===== src/rtl/vga_score_pkg.sv =====
// Shared constants for the VGA score renderer: segment indices, glyph table,
// colours, conversion FSM encoding and BCD accumulator sizing.
package vga_score_pkg;

    localparam int SEG_A = 0;
    localparam int SEG_B = 1;
    localparam int SEG_C = 2;
    localparam int SEG_D = 3;
    localparam int SEG_E = 4;
    localparam int SEG_F = 5;
    localparam int SEG_G = 6;

    // Bit n of each entry lights segment n (SEG_A = bit 0 ... SEG_G = bit 6).
    localparam logic [6:0] SEG_TABLE [10] = '{
        7'h3F, 7'h06, 7'h5B, 7'h4F, 7'h66,
        7'h6D, 7'h7D, 7'h07, 7'h7F, 7'h6F
    };

    localparam logic [7:0] COL_BLACK    = 8'b0000_0000;
    localparam logic [7:0] COL_SCORE_FG = 8'b0001_1101;

    typedef enum logic [1:0] {
        IDLE,
        CONV,
        COMMIT
    } conv_state_t;

    // Decimal digits of the largest score plus one spare nibble, never fewer than digits.
    function automatic int bcd_nibbles(input int score_w, input int digits);
        int v;
        int n;
        v = (1 << score_w) - 1;
        n = 1;
        for (int i = 0; i < 8; i++) begin
            if (v >= 10) begin
                v = v / 10;
                n = n + 1;
            end
        end
        n = n + 1;
        return (n > digits) ? n : digits;
    endfunction

endpackage


===== src/rtl/seg7_decode.sv =====
// BCD nibble to seven-segment mask; codes above 9 light nothing.
module seg7_decode
    import vga_score_pkg::*;
(
    input  logic [3:0] bcd,
    output logic [6:0] seg
);

    always_comb begin
        // NOTE: default every combinational output first so no path infers a latch.
        seg = 7'd0;
        if (bcd <= 4'd9) seg = SEG_TABLE[bcd];
    end

endmodule


===== src/rtl/vga_score_digits.sv =====
// Multi-digit seven-segment score overlay with per-frame double-dabble conversion.
// Define VGA_SCORE_LZB_EN to blank leading zeros.
module vga_score_digits
    import vga_score_pkg::*;
#(
    parameter int         SCORE_W = 7,
    parameter int         DIGITS  = 2,
    parameter int         X0      = 520,
    parameter int         Y0      = 330,
    parameter int         SEG_LEN = 20,
    parameter int         SEG_TH  = 4,
    parameter int         GAP     = 8,
    parameter logic [7:0] FG      = COL_SCORE_FG,
    parameter logic [7:0] BG      = COL_BLACK
) (
    input  logic               clk,
    input  logic               reset,
    input  logic [SCORE_W-1:0] score,
    input  logic               frame_start,
    input  logic [9:0]         pixel_x,
    input  logic [9:0]         pixel_y,
    input  logic               video_on,
    output logic [7:0]         rgb,
    output logic               busy,
    output logic               overflow
);

    localparam int NB    = bcd_nibbles(SCORE_W, DIGITS);
    localparam int AW    = 4 * NB;
    localparam int DW    = AW + SCORE_W;
    localparam int CW    = $clog2(SCORE_W + 1);
    localparam int IW    = (DIGITS > 1) ? $clog2(DIGITS) : 1;
    localparam int W     = SEG_LEN + 2 * SEG_TH;
    localparam int H     = 2 * SEG_LEN + 3 * SEG_TH;
    localparam int PITCH = W + GAP;

    conv_state_t       state;
    logic [DW-1:0]     dd;          // {BCD accumulator, shadow score}, shifted left together
    logic [DW-1:0]     dd_adj;
    logic [CW-1:0]     cnt;
    logic [3:0]        disp [DIGITS];
    logic [DIGITS-1:0] blank;

    logic              upper_nz;
    logic [3:0]        commit_dig [DIGITS];
    logic [DIGITS-1:0] commit_blank;

    always_comb begin
        dd_adj = dd;
        for (int i = 0; i < NB; i++) begin
            if (dd[SCORE_W + 4*i +: 4] >= 4'd5)
                dd_adj[SCORE_W + 4*i +: 4] = dd[SCORE_W + 4*i +: 4] + 4'd3;
        end
    end

    // Any nonzero nibble above the displayed ones means the value does not fit.
    always_comb begin
        upper_nz = 1'b0;
        for (int i = DIGITS; i < NB; i++)
            upper_nz = upper_nz | (dd[SCORE_W + 4*i +: 4] != 4'd0);
        for (int k = 0; k < DIGITS; k++)
            commit_dig[k] = upper_nz ? 4'd9 : dd[SCORE_W + 4*(DIGITS-1-k) +: 4];
    end

`ifdef VGA_SCORE_LZB_EN
    always_comb begin
        logic lead;
        lead         = 1'b1;
        commit_blank = '0;
        for (int k = 0; k < DIGITS; k++) begin
            lead = lead & (commit_dig[k] == 4'd0);
            if (k < DIGITS - 1) commit_blank[k] = lead;
        end
    end
`else
    assign commit_blank = '0;
`endif

    always_ff @(posedge clk or negedge reset) begin
        if (!reset) begin
            state    <= IDLE;
            dd       <= '0;
            cnt      <= '0;
            busy     <= 1'b0;
            overflow <= 1'b0;
            blank    <= '0;
            // NOTE: the display digits are few and must read 0 after reset, so they are reset like any register.
            for (int k = 0; k < DIGITS; k++) disp[k] <= 4'd0;
        end else begin
            // NOTE: sequential state uses <= so every register samples pre-edge values.
            case (state)
                IDLE: begin
                    if (frame_start) begin
                        dd    <= {{AW{1'b0}}, score};
                        cnt   <= CW'(SCORE_W);
                        busy  <= 1'b1;
                        state <= CONV;
                    end
                end
                CONV: begin
                    dd  <= dd_adj << 1;
                    cnt <= cnt - 1'b1;
                    if (cnt == CW'(1)) state <= COMMIT;
                end
                COMMIT: begin
                    for (int k = 0; k < DIGITS; k++) disp[k] <= commit_dig[k];
                    blank    <= commit_blank;
                    overflow <= upper_nz;
                    busy     <= 1'b0;
                    state    <= IDLE;
                end
                default: state <= IDLE;
            endcase
        end
    end

    logic          hit_n;
    logic [IW-1:0] idx_n;
    logic [9:0]    lx_n;
    logic [9:0]    ly_n;

    always_comb begin
        int px;
        int py;
        int base;
        px    = int'(pixel_x);
        py    = int'(pixel_y);
        base  = X0;
        hit_n = 1'b0;
        idx_n = '0;
        lx_n  = '0;
        ly_n  = 10'(py - Y0);
        for (int k = 0; k < DIGITS; k++) begin
            base = X0 + k * PITCH;
            if (px >= base && px < base + W) begin
                hit_n = 1'b1;
                idx_n = IW'(k);
                lx_n  = 10'(px - base);
            end
        end
        if (py < Y0 || py >= Y0 + H) hit_n = 1'b0;
    end

    logic          s1_in;
    logic          s1_von;
    logic [IW-1:0] s1_idx;
    logic [9:0]    s1_lx;
    logic [9:0]    s1_ly;

    always_ff @(posedge clk or negedge reset) begin
        if (!reset) begin
            s1_in  <= 1'b0;
            s1_von <= 1'b0;
            s1_idx <= '0;
            s1_lx  <= '0;
            s1_ly  <= '0;
        end else begin
            s1_in  <= hit_n;
            s1_von <= video_on;
            s1_idx <= idx_n;
            s1_lx  <= lx_n;
            s1_ly  <= ly_n;
        end
    end

    logic [3:0] cur_dig;
    logic       cur_blank;
    logic [6:0] seg_mask;
    logic [6:0] seg_hit;
    logic       lit;

    always_comb begin
        cur_dig   = 4'd0;
        cur_blank = 1'b0;
        for (int k = 0; k < DIGITS; k++) begin
            if (s1_idx == IW'(k)) begin
                cur_dig   = disp[k];
                cur_blank = blank[k];
            end
        end
    end

    seg7_decode u_seg7_decode (
        .bcd (cur_dig),
        .seg (seg_mask)
    );

    always_comb begin
        int  lx;
        int  ly;
        logic mid_x, left, right, upper, lower;
        lx    = int'(s1_lx);
        ly    = int'(s1_ly);
        mid_x = (lx >= SEG_TH) && (lx < W - SEG_TH);
        left  = lx < SEG_TH;
        right = lx >= W - SEG_TH;
        upper = (ly >= SEG_TH) && (ly < SEG_LEN + SEG_TH);
        lower = (ly >= SEG_LEN + 2*SEG_TH) && (ly < H - SEG_TH);
        seg_hit        = '0;
        seg_hit[SEG_A] = mid_x && (ly < SEG_TH);
        seg_hit[SEG_G] = mid_x && (ly >= SEG_LEN + SEG_TH) && (ly < SEG_LEN + 2*SEG_TH);
        seg_hit[SEG_D] = mid_x && (ly >= H - SEG_TH);
        seg_hit[SEG_F] = left  && upper;
        seg_hit[SEG_B] = right && upper;
        seg_hit[SEG_E] = left  && lower;
        seg_hit[SEG_C] = right && lower;
        lit = s1_in && !cur_blank && (|(seg_hit & seg_mask));
    end

    always_ff @(posedge clk or negedge reset) begin
        if (!reset)        rgb <= 8'd0;
        else if (!s1_von)  rgb <= 8'd0;
        else               rgb <= lit ? FG : BG;
    end

endmodule


===== config.mk =====
export PLATFORM = asap7
export DESIGN_NAME = vga_score_digits
export DESIGN_NICKNAME = d
export VERILOG_FILES = /design/src/rtl/vga_score_pkg.sv /design/src/rtl/seg7_decode.sv /design/src/rtl/vga_score_digits.sv
export SDC_FILE = /design/constraint.sdc
export NUM_CORES = 1
export LEC_CHECK = 0
export BUFFER_PORTS_ARGS = -buffer_cell BUFx2_ASAP7_75t_R
export CORE_MARGIN = 2
export CORE_UTILIZATION = 40
export CORNER = WC
export CTS_CLUSTER_SIZE = 25
export DETAILED_ROUTE_END_ITERATION = 16
export RECOVER_POWER = 50
export SLEW_MARGIN = 20
export SYNTH_ARGS = -nofsm -noshare
export SYNTH_HDL_FRONTEND = slang
export SYNTH_SLANG_ARGS = --single-unit

===== constraint.sdc =====
# times in ps, capacitances in fF
create_clock -name clk -period 480 [get_ports clk]
set_input_delay 72 -clock clk [delete_from_list [all_inputs] [get_ports clk]]
set_output_delay 72 -clock clk [all_outputs]
set_load 2 [all_outputs]

==> results.md, run 1 <==
* Yosys warning count at 1
* CTS tree: done
* Worst slew pin tran at 190 ps
* CP max stage delay at 129 ps
* Reg area at 20.1 um^2
* Endpoints failing setup at 0
* M2 usage at 0.101
* CP max-delay cell: DFFASRHQNx1
* Root buffer cell: BUFx4
* VDD IR-drop max at 3.33 mV
* Drt total wl at 796 um
* Max Transition Viols Final at 0
* Final period util at 0.942
* Post-DP HPWL at 600 um
* Routed WL per cell at 1.64 um
* Min-delay worst type: primary input to flop
* Row count at 39
* Area occupied by multi-input gates at 22.5 um^2
* DRT antenna net count at 0
* Startpoint types: flop
* Cell taking the most area after synthesis: DFFASRHQNx1
* Critical Path AT at 513 ps
* Sequential area share after synthesis at 0.430
* Share of layout cells above drive strength 1 at 0.261
* Clk sinks at 53
* N_diodes at 0
* Synthesized netlist cell count at 335
* Synth cell types at 33
* Cell with the most instances after synthesis: DFFASRHQNx1
* Vias in the first global route at 2893
* P&R area growth vs syn at 13.2%
* Initial Util at 0.413
* Filler instances at 587
* Worst Skew at 8.01 ps
* GRT Total Usage at 0.0459
* Fin worst setup slack at 27.7 ps
* Worst-Skew Late Latency at 88 ps
* H-tree depth at 2
* MaxCap Viol Count at 0
* Pin count of the biggest net entering global routing at 29
* Cell area after synthesis at 46.7 um^2
* CTS clk-pin slew, worst paths at 45 ps
* Clock period minus worst slack at 452 ps
* Worst slew margin at 0.406
* First-pass GRT wire length at 1330 um
* CP max FO at 8
* Initial DRC Count at 92
* Setup CP Type: flop to flop
* Status: finished, final reports clean
* Most frequent CP cell: AO211x2
* Die X-Extent at 14.8 um
* RSZ-0062 raised after global routing: false
* GRT Max-Usage Layer: M2
* Vias/cell at 6.38
* TritonCTS Buffers at 5
* Clk buf depth at 2
* Crit-path cells: INVx2 -> AO21x1 -> AO211x2 -> AND5x1 -> AO211x2 -> AO221x2
* Pre-CTS setup slack at 32.9 ps
* Avg Synthesized Cell Area at 0.139 um^2
* Die area at 219 um^2
* #FFs+latches synth at 53
* Grt M3 use at 0.0878
* DRC violation count after routing at 0
* Critical Path RT at 541 ps
* Final Util at 0.467
* Grt ovf at 0
* Fmax at 2.21 GHz
* Ys async rst share at 1.00
* Pre-antenna DRT Iters at 4
* Cts repair resizes at 0
* I/O pin cnt at 41
* CP endpoint kind: flop
* Min Hold Slack at 4.84 ps
* Die Span Y at 14.8 um
* Vias post-DR at 3086
* PD cells at 8450 mW/mm^2
* Gpl congestion at 0.547
* Final Hold Fails at 0
* Synth top area cells: DFFASRHQNx1 43%, AO21x1 6.0%, NAND2x1 5.6%
* Area share of the largest cell type after synthesis at 0.430
* IO buf count at 33
* Nets at 436
* Most used DFF post-synth: DFFASRHQNx1
* Synth top cells by count: 53 x DFFASRHQNx1, 32 x AO21x1, 30 x INVx1, 30 x NAND2x1, 29 x BUFx2
* Static Leak at 458 nW
* Routing usage on M4 at 0.0230
* Core area at 113 um^2
* Setup tns final at 0 ps
[state kept, by name, summed over array words and instances (netlist names)]
name and flops:
busy 1, cnt 3, dd 23, disp 8
overflow 1, rgb 1, s1_idx 1, s1_in 1
s1_lx 3, s1_ly 8, s1_von 1, state 2
[kinds of logic (layout without fill, tap and decap cells)]
| logic type | after synthesis | in the layout | share of synthesized area |
|---|---|---|---|
| flops | 53 | 53 | 0.430 |
| simple gates | 102 | 102 | 0.200 |
| xor+xnor | 12 | 12 | 0.0412 |
| other cells | 2 | 57 | 0.00187 |
| buf+inv | 66 | 82 | 0.0865 |
| compound gates | 100 | 100 | 0.240 |
[cell type report]
class,count,area share
Multi-Input combinational cell,214,0.425
Tap cell,78,0.0430
Timing Repair Buffer,42,0.0582
Sequential cell,53,0.380
Clock inverter,3,0.00993
Clock buffer,5,0.00965
Inverter,32,0.0270
Tie cell,57,0.0472
[path summary, 6_finish.rpt]
kind	slack, ps	startpoint	depth (start not counted)	endpoint
max in group asynchronous	295	reset	2	overflow$_DFFE_PN0P_
max reg2reg	28	s1_idx$_DFF_PN0_	6	rgb[3]$_DFF_PN0_
min	5	pixel_y[5]	3	s1_ly[5]$_DFF_PN0_
max	28	s1_idx$_DFF_PN0_	6	rgb[3]$_DFF_PN0_
min reg2reg	82	dd[3]$_DFFE_PN0P_	1	dd[3]$_DFFE_PN0P_
min in group asynchronous	6	reset	1	busy$_DFFE_PN0P_
[power breakdown]
part	leakage [nW]	internal (mW)	switching [mW]
logic	324	0.110	0.100
registers	120	0.138	0.0440
clock network	13.4	0.0183	0.0359
[cell usage in the layout (no fill, tap or decap), types with 3 or more instances in the layout]
cell type    netlist  layout
AND4x1             5       5
AO32x1             8       8
OAI21x1            8       8
NAND2x1           30      30
DFFASRHQNx1       53      53
AOI21x1           15      15
NOR2x1            16      16
AO21x1            32      32
OR4x1              5       5
INVx1             30      30
TIELOx1            1       4
AND5x1             3       3
AND3x1            16      16
OR3x1             11      11
BUFx2             29      41
TIEHIx1            1      53
BUFx4              0       5
XNOR2x2           11      11
OA211x2           16      16
OAI22x1            8       8
OA21x2             8       8
AND2x2            12      12
[what timing repair did]
item	in CTS	in global routing
setup endpoints to repair	0	0
endpoints found under the hold margin	1	1
hold buffers	1	1
setup buffers	0	0
[stage by stage]
| step | cell area [um^2] | cells | power, mW |
|---|---|---|---|
| floorplan | 49.1 | 390 | 0.386 |
| global placement | 51.7 | 474 | 0.393 |
| detailed placement | 51.7 | 474 | 0.395 |
| CTS | 52.8 | 483 | 0.449 |
| global route | 52.9 | 484 | 0.466 |
| finish | 52.9 | 484 | 0.447 |
[critical path, delay by kind of cell (launching register included)]
family / cells / cell delay [ps]
buffers and inverters: 1 / 49
AO/OA/AOI/OAI: 4 / 189
AND/OR/NAND/NOR: 1 / 61
flip-flops: 1 / 129
[layer usage]
| layer | share of wire | routed length [um] |
|---|---|---|
| M7 | 0 | 0 |
| M6 | 0 | 0 |
| M5 | 0.026 | 21 |
| M4 | 0.088 | 70 |
| M3 | 0.48 | 379 |
| M2 | 0.41 | 325 |
Note: power is estimated with default switching activity, not from simulation.
==> run 2, diff against run 1 <==
--- a/config.mk
+++ b/config.mk
@@ -11,7 +11,7 @@
 export CORNER = WC
 export CTS_CLUSTER_SIZE = 25
 export DETAILED_ROUTE_END_ITERATION = 16
-export RECOVER_POWER = 50
+export RECOVER_POWER = 100
 export SLEW_MARGIN = 20
 export SYNTH_ARGS = -nofsm -noshare
 export SYNTH_HDL_FRONTEND = slang
==> results.md, run 2 (synthesis results as in run 1) <==
* Launch point of the worst path: s1_idx$_DFF_PN0_ (unchanged)
* Status: finished, final reports clean (unchanged)
* Min-delay worst type: primary input to flop (unchanged)
* Reg2reg end: rgb[3]$_DFF_PN0_ (unchanged)
* Post-DP HPWL at 600 um (unchanged)
* Die Span Y at 14.8 um (unchanged)
* First-pass GRT wire length at 1330 um (unchanged)
* Most frequent cells in the layout: 53 x DFFASRHQNx1, 53 x TIEHIx1, 42 x BUFx2 (was 53 x DFFASRHQNx1, 53 x TIEHIx1, 41 x BUFx2)
* Final Hold Fails at 0 (unchanged)
* Startpoint types: flop (unchanged)
* Total power at 0.446 mW (was 0.447 mW)
* Largest register FFs at 23 (unchanged)
* Die X-Extent at 14.8 um (unchanged)
* Max Transition Viols Final at 0 (unchanged)
* TritonCTS Buffers at 5 (unchanged)
* CP max-delay cell: DFFASRHQNx1 (unchanged)
* Gpl congestion at 0.547 (unchanged)
* P&R area growth vs syn at 13.2% (about the same)
* I/O pin cnt at 41 (unchanged)
* IO buf count at 33 (unchanged)
* Critical Path AT at 513 ps (about the same)
* Share of layout cells above drive strength 1 at 0.259 (was 0.261)
* R2R depth at 6 (unchanged)
* Pre-antenna DRT Iters at 4 (unchanged)
* RSZ-0062 raised after global routing: false (unchanged)
* Hold Path Cell Cnt at 3 (unchanged)
* Final Util at 0.467 (about the same)
* PD cells at 8450 mW/mm^2 (about the same)
* Postcts setup bufs at 0 (unchanged)
* Final period util at 0.942 (about the same)
* Min Hold Slack at 4.89 ps (was 4.84 ps)
* Clk sinks at 53 (unchanged)
* Largest registers: dd x23, disp x8, s1_ly x8 (unchanged)
* Worst-Skew Late Latency at 88 ps (about the same)
* Critical Path RT at 541 ps (about the same)
* Setup tns final at 0 ps (unchanged)
* M4 wire len at 76 um (was 70 um)
* Hold path endpoint: s1_ly[5]$_DFF_PN0_ (unchanged)
* CP endpoint kind: flop (unchanged)
* Initial Util at 0.413 (unchanged)
* VDD IR-drop max at 3.35 mV (was 3.33 mV)
* DRT antenna net count at 0 (unchanged)
* DRC violation count after routing at 0 (unchanged)
* Vias/cell at 6.36 (was 6.38)
* CTS clk-pin slew, worst paths at 45 ps (about the same)
* Routed WL per cell at 1.64 um (about the same)
* Endpoints failing setup at 0 (unchanged)
* H-tree depth at 2 (unchanged)
* Initial DRC Count at 89 (was 92)
* Fmax at 2.21 GHz (about the same)
* N_diodes at 0 (unchanged)
* Filler instances at 586 (was 587)
* Grt ovf at 0 (unchanged)
* MaxCap Viol Count at 0 (unchanged)
* Vias post-DR at 3078 (was 3086)
* CP max FO at 8 (unchanged)
* Worst Skew at 8.45 ps (was 8.01 ps)
* GRT Total Usage at 0.0459 (unchanged)
* Vias in the first global route at 2893 (unchanged)
* DRT M2 WL at 321 um (was 325 um)
* Largest Register: dd (unchanged)
* Final Instance Count excl. Fillers at 484 (unchanged)
* Core area at 113 um^2 (unchanged)
* Clk buf depth at 2 (unchanged)
* M3 WL at 377 um (was 379 um)
* Static Leak at 456 nW (was 458 nW)
* RR Startpoint: s1_idx$_DFF_PN0_ (unchanged)
* Row count at 39 (unchanged)
* Most frequent CP cell: AO211x2 (unchanged)
* Nets at 436 (unchanged)
* Post-Place Cells at 474 (unchanged)
* CP max stage delay at 129 ps (about the same)
* Clock period minus worst slack at 452 ps (about the same)
* Crit-path cells: INVx2 -> AO21x1 -> AO211x2 -> AND5x1 -> AO211x2 -> AO221x2 (unchanged)
* Reg2Reg Setup Slack at 28 ps (about the same)
* Drt total wl at 795 um (was 796 um)
* Worst Hold Launch: pixel_y[5] (unchanged)
* Root buffer cell: BUFx4 (unchanged)
* Die area at 219 um^2 (unchanged)
* Setup CP Type: flop to flop (unchanged)
* Worst slew margin at 0.413 (was 0.406)
* CTS tree: done (unchanged)
* Pin count of the biggest net entering global routing at 29 (unchanged)
* Worst slew pin tran at 188 ps (was 190 ps)
[run 2: layout make-up]
class                   instances  area (um^2)  share of cell area
tie cells                      57         2.49              0.0472
inverters                      32         1.41              0.0268
repair buffers                 42         3.06              0.0579
flip-flops and latches         53         20.1               0.380
clock inverters                 3        0.525             0.00993
well taps                      78         2.27              0.0430
multi-input cells             214         22.5               0.425
clock buffers                   5        0.510             0.00966
[run 2: stage by stage]
stage	area (um^2)	setup slack [ps]
after global routing	52.8	13.2
after floorplan	49.1	51.2
after detailed placement	51.7	32.9
after global placement	51.7	35.8
final	52.8	27.7
after CTS	52.8	29.9
[run 2: worst max-delay path: cells and delay by family (launching register included)]
family | cells | cell delay [ps]
compound gates | 4 | 189
flops | 1 | 129
simple gates | 1 | 61
buf+inv | 1 | 49
[run 2: worst max-delay path by stage]
stage                                   to  slack, ps  cells past startpoint
final                     rgb[3]$_DFF_PN0_         28                      6
after global routing      rgb[3]$_DFF_PN0_         13                      6
after CTS                 rgb[3]$_DFF_PN0_         30                      6
after detailed placement  rgb[3]$_DFF_PN0_         33                      6
after global placement    rgb[3]$_DFF_PN0_         36                      6
after floorplan           rgb[3]$_DFF_PN0_         51                      7
[run 2: layer usage]
layer | vias to the layer above | GRT usage | share of wire
M1 | 1226 | - | -
M2 | 1721 | 0.101 | 0.40
M3 | 114 | 0.0878 | 0.47
M4 | 17 | 0.0230 | 0.096
M5 | 0 | 0.0131 | 0.026
M6 | 0 | 0 | 0
M7 | - | 0 | 0
[run 2: power by group]
| part | internal, mW | leakage [nW] | switching (mW) |
|---|---|---|---|
| clock network | 0.0183 | 13.4 | 0.0359 |
| registers | 0.138 | 120 | 0.0439 |
| logic | 0.110 | 323 | 0.100 |
| total | 0.266 | 456 | 0.180 |
[run 2: repair_timing]
| action | CTS | global route |
|---|---|---|
| gates resized for setup | 0 | 0 |
| hold buffers | 1 | 1 |
| endpoints found under the hold margin | 1 | 1 |
==> run 3, diff against run 2 <==
--- a/config.mk
+++ b/config.mk
@@ -6,6 +6,7 @@
 export NUM_CORES = 1
 export LEC_CHECK = 0
 export BUFFER_PORTS_ARGS = -buffer_cell BUFx2_ASAP7_75t_R
+export CORE_ASPECT_RATIO = 0.6
 export CORE_MARGIN = 2
 export CORE_UTILIZATION = 40
 export CORNER = WC
==> results.md, run 3 (synthesis results as in run 1) <==
* Vias/cell at 6.81 (was 6.36)
* Pre-antenna DRT Iters at 3 (was 4)
* Min Hold Slack at 5.51 ps (was 4.89 ps)
* Cts repair resizes at 0 (unchanged)
* Static Leak at 461 nW (was 456 nW)
* Largest register FFs at 23 (unchanged)
* P_sw at 0.180 mW (about the same)
* DRT antenna net count at 0 (unchanged)
* Status: finished, final reports clean (unchanged)
* CP max-delay cell: DFFASRHQNx1 (unchanged)
* Setup CP Type: flop to flop (unchanged)
* Logic pwr share at 0.474 (was 0.471)
* Clock network fraction of total power at 0.128 (was 0.121)
* IO buf count at 33 (unchanged)
* Crit-path cells: INVx2 -> AO21x1 -> AO211x2 -> AND5x1 -> AO211x2 -> AO221x2 (unchanged)
* N_diodes at 0 (unchanged)
* Most frequent CP cell: AO211x2 (unchanged)
* Root buffer cell: BUFx4 (unchanged)
* Setup tns final at 0 ps (unchanged)
* GRT Total Usage at 0.0466 (was 0.0459)
* Worst slew margin at 0.395 (was 0.413)
* Critical Path RT at 539 ps (was 541 ps)
* Largest Register: dd (unchanged)
* Critical Path AT at 520 ps (was 513 ps)
* Final Hold Fails at 0 (unchanged)
* Post-Place Cells at 458 (was 474)
* Area occupied by multi-input gates at 22.4 um^2 (was 22.5 um^2)
* Worst Skew at 6.91 ps (was 8.45 ps)
* Startpoint types: flop (unchanged)
* Share of layout cells above drive strength 1 at 0.258 (was 0.259)
* Most frequent cells in the layout: 53 x DFFASRHQNx1, 53 x TIEHIx1, 43 x BUFx2 (was 53 x DFFASRHQNx1, 53 x TIEHIx1, 42 x BUFx2)
* Routed WL per cell at 1.80 um (was 1.64 um)
* Core area at 112 um^2 (was 113 um^2)
* P_int at 0.274 mW (was 0.266 mW)
* Gpl congestion at 0.545 (was 0.547)
* CP top delay family: compound AO/OA/AOI/OAI gates (unchanged)
* Worst-Skew Late Latency at 86 ps (was 88 ps)
* Pin count of the biggest net entering global routing at 30 (was 29)
* Clk sinks at 53 (unchanged)
* Die X-Extent at 17.9 um (was 14.8 um)
* H-tree depth at 2 (unchanged)
* Grt ovf at 0 (unchanged)
* Die Span Y at 12.4 um (was 14.8 um)
* Endpoints failing setup at 0 (unchanged)
* I/O pin cnt at 41 (unchanged)
* Drt total wl at 839 um (was 795 um)
* CP endpoint kind: flop (unchanged)
* Final Util at 0.465 (was 0.467)
* P&R area growth vs syn at 12.0% (was 13.2%)
* Fmax at 2.17 GHz (was 2.21 GHz)
* MaxCap Viol Count at 0 (unchanged)
* Row count at 30 (was 39)
* First-pass GRT wire length at 1380 um (was 1330 um)
* CTS clk-pin slew, worst paths at 44 ps (was 45 ps)
* Min-delay worst type: primary input to flop (unchanged)
* Switching share of power at 0.396 (was 0.403)
* RSZ-0062 raised after global routing: false (unchanged)
* Filler instances at 564 (was 586)
* Final Instance Count excl. Fillers at 467 (was 484)
* Max Transition Viols Final at 0 (unchanged)
* CTS tree: done (unchanged)
* Vias in the first global route at 2813 (was 2893)
* Largest registers: dd x23, disp x8, s1_ly x8 (unchanged)
* Die area at 222 um^2 (was 219 um^2)
* Initial DRC Count at 88 (was 89)
* DRC violation count after routing at 0 (unchanged)
* CP max FO at 8 (unchanged)
* Vias post-DR at 3178 (was 3078)
* TritonCTS Buffers at 5 (unchanged)
* Post-DP HPWL at 641 um (was 600 um)
* Clock period minus worst slack at 461 ps (was 452 ps)
* Initial Util at 0.415 (was 0.413)
* VDD IR-drop max at 2.76 mV (was 3.35 mV)
* Worst slew pin tran at 194 ps (was 188 ps)
* Flop pwr share at 0.398 (was 0.407)
* Worst path bufs/invs at 1 (unchanged)
* CP max stage delay at 131 ps (was 129 ps)
* Total power at 0.454 mW (was 0.446 mW)
* Clk buf depth at 2 (unchanged)
* Final period util at 0.961 (was 0.942)
* Nets at 437 (was 436)
* PD cells at 8690 mW/mm^2 (was 8450 mW/mm^2)
* Reg area at 20.1 um^2 (unchanged)
[run 3: path summary, 6_finish.rpt]
check / from / to / slack (ps) / depth (start not counted)
worst max-delay path: s1_idx$_DFF_PN0_ / rgb[3]$_DFF_PN0_ / 19 / 6
worst min-delay path: pixel_y[5] / s1_ly[5]$_DFF_PN0_ / 6 / 3
worst max register to register: s1_idx$_DFF_PN0_ / rgb[3]$_DFF_PN0_ / 19 / 6
worst min register to register: dd[2]$_DFFE_PN0P_ / dd[2]$_DFFE_PN0P_ / 82 / 1
max in group asynchronous: reset / overflow$_DFFE_PN0P_ / 293 / 2
min in group asynchronous: reset / dd[2]$_DFFE_PN0P_ / 7 / 1
[run 3: layout make-up]
type	count	area share
flip-flops and latches	53	0.384
tie cells	57	0.0477
inverters	32	0.0271
repair buffers	43	0.0614
clock inverters	1	0.00223
clock buffers	7	0.0151
well taps	60	0.0335
multi-input cells	214	0.429
[run 3: stage by stage]
stage               worst slack [ps]  area (um^2)
floorplan                       51.2         49.1
global placement                32.5         51.4
detailed placement              27.8         51.4
CTS                             22.5         52.4
global route                    7.48         52.3
finish                          18.6         52.3
[run 3: worst register-to-register path, stage by stage, from the launching register on]
cell and delay, ps:
DFFASRHQNx1 131, INVx2 51, AO21x1 63, AO211x2 52, AND5x1 62, AO211x2 37, AO221x2 40
[run 3: repair_timing]
item,in CTS,in global routing
endpoints found under the hold margin,1,0
hold buffers,1,0
setup buffers,0,0
[run 3: power groups by stage]
stage	logic (mW)	clock network [mW]	registers (mW)
detailed placement	0.215	0	0.184
finish	0.216	0.0581	0.181
global route	0.227	0.0630	0.184
global placement	0.213	0	0.184
CTS	0.216	0.0597	0.181
floorplan	0.219	0	0.167
[run 3: layer usage]
layer / vias to the layer above / wire, um / GRT usage
M1: 1228 / - / -
M4: 23 / 79 / 0.0190
M2: 1765 / 399 / 0.125
M5: 0 / 28 / 0.0127
M3: 162 / 331 / 0.0726
M7: - / 0 / 0
M6: 0 / 0 / 0
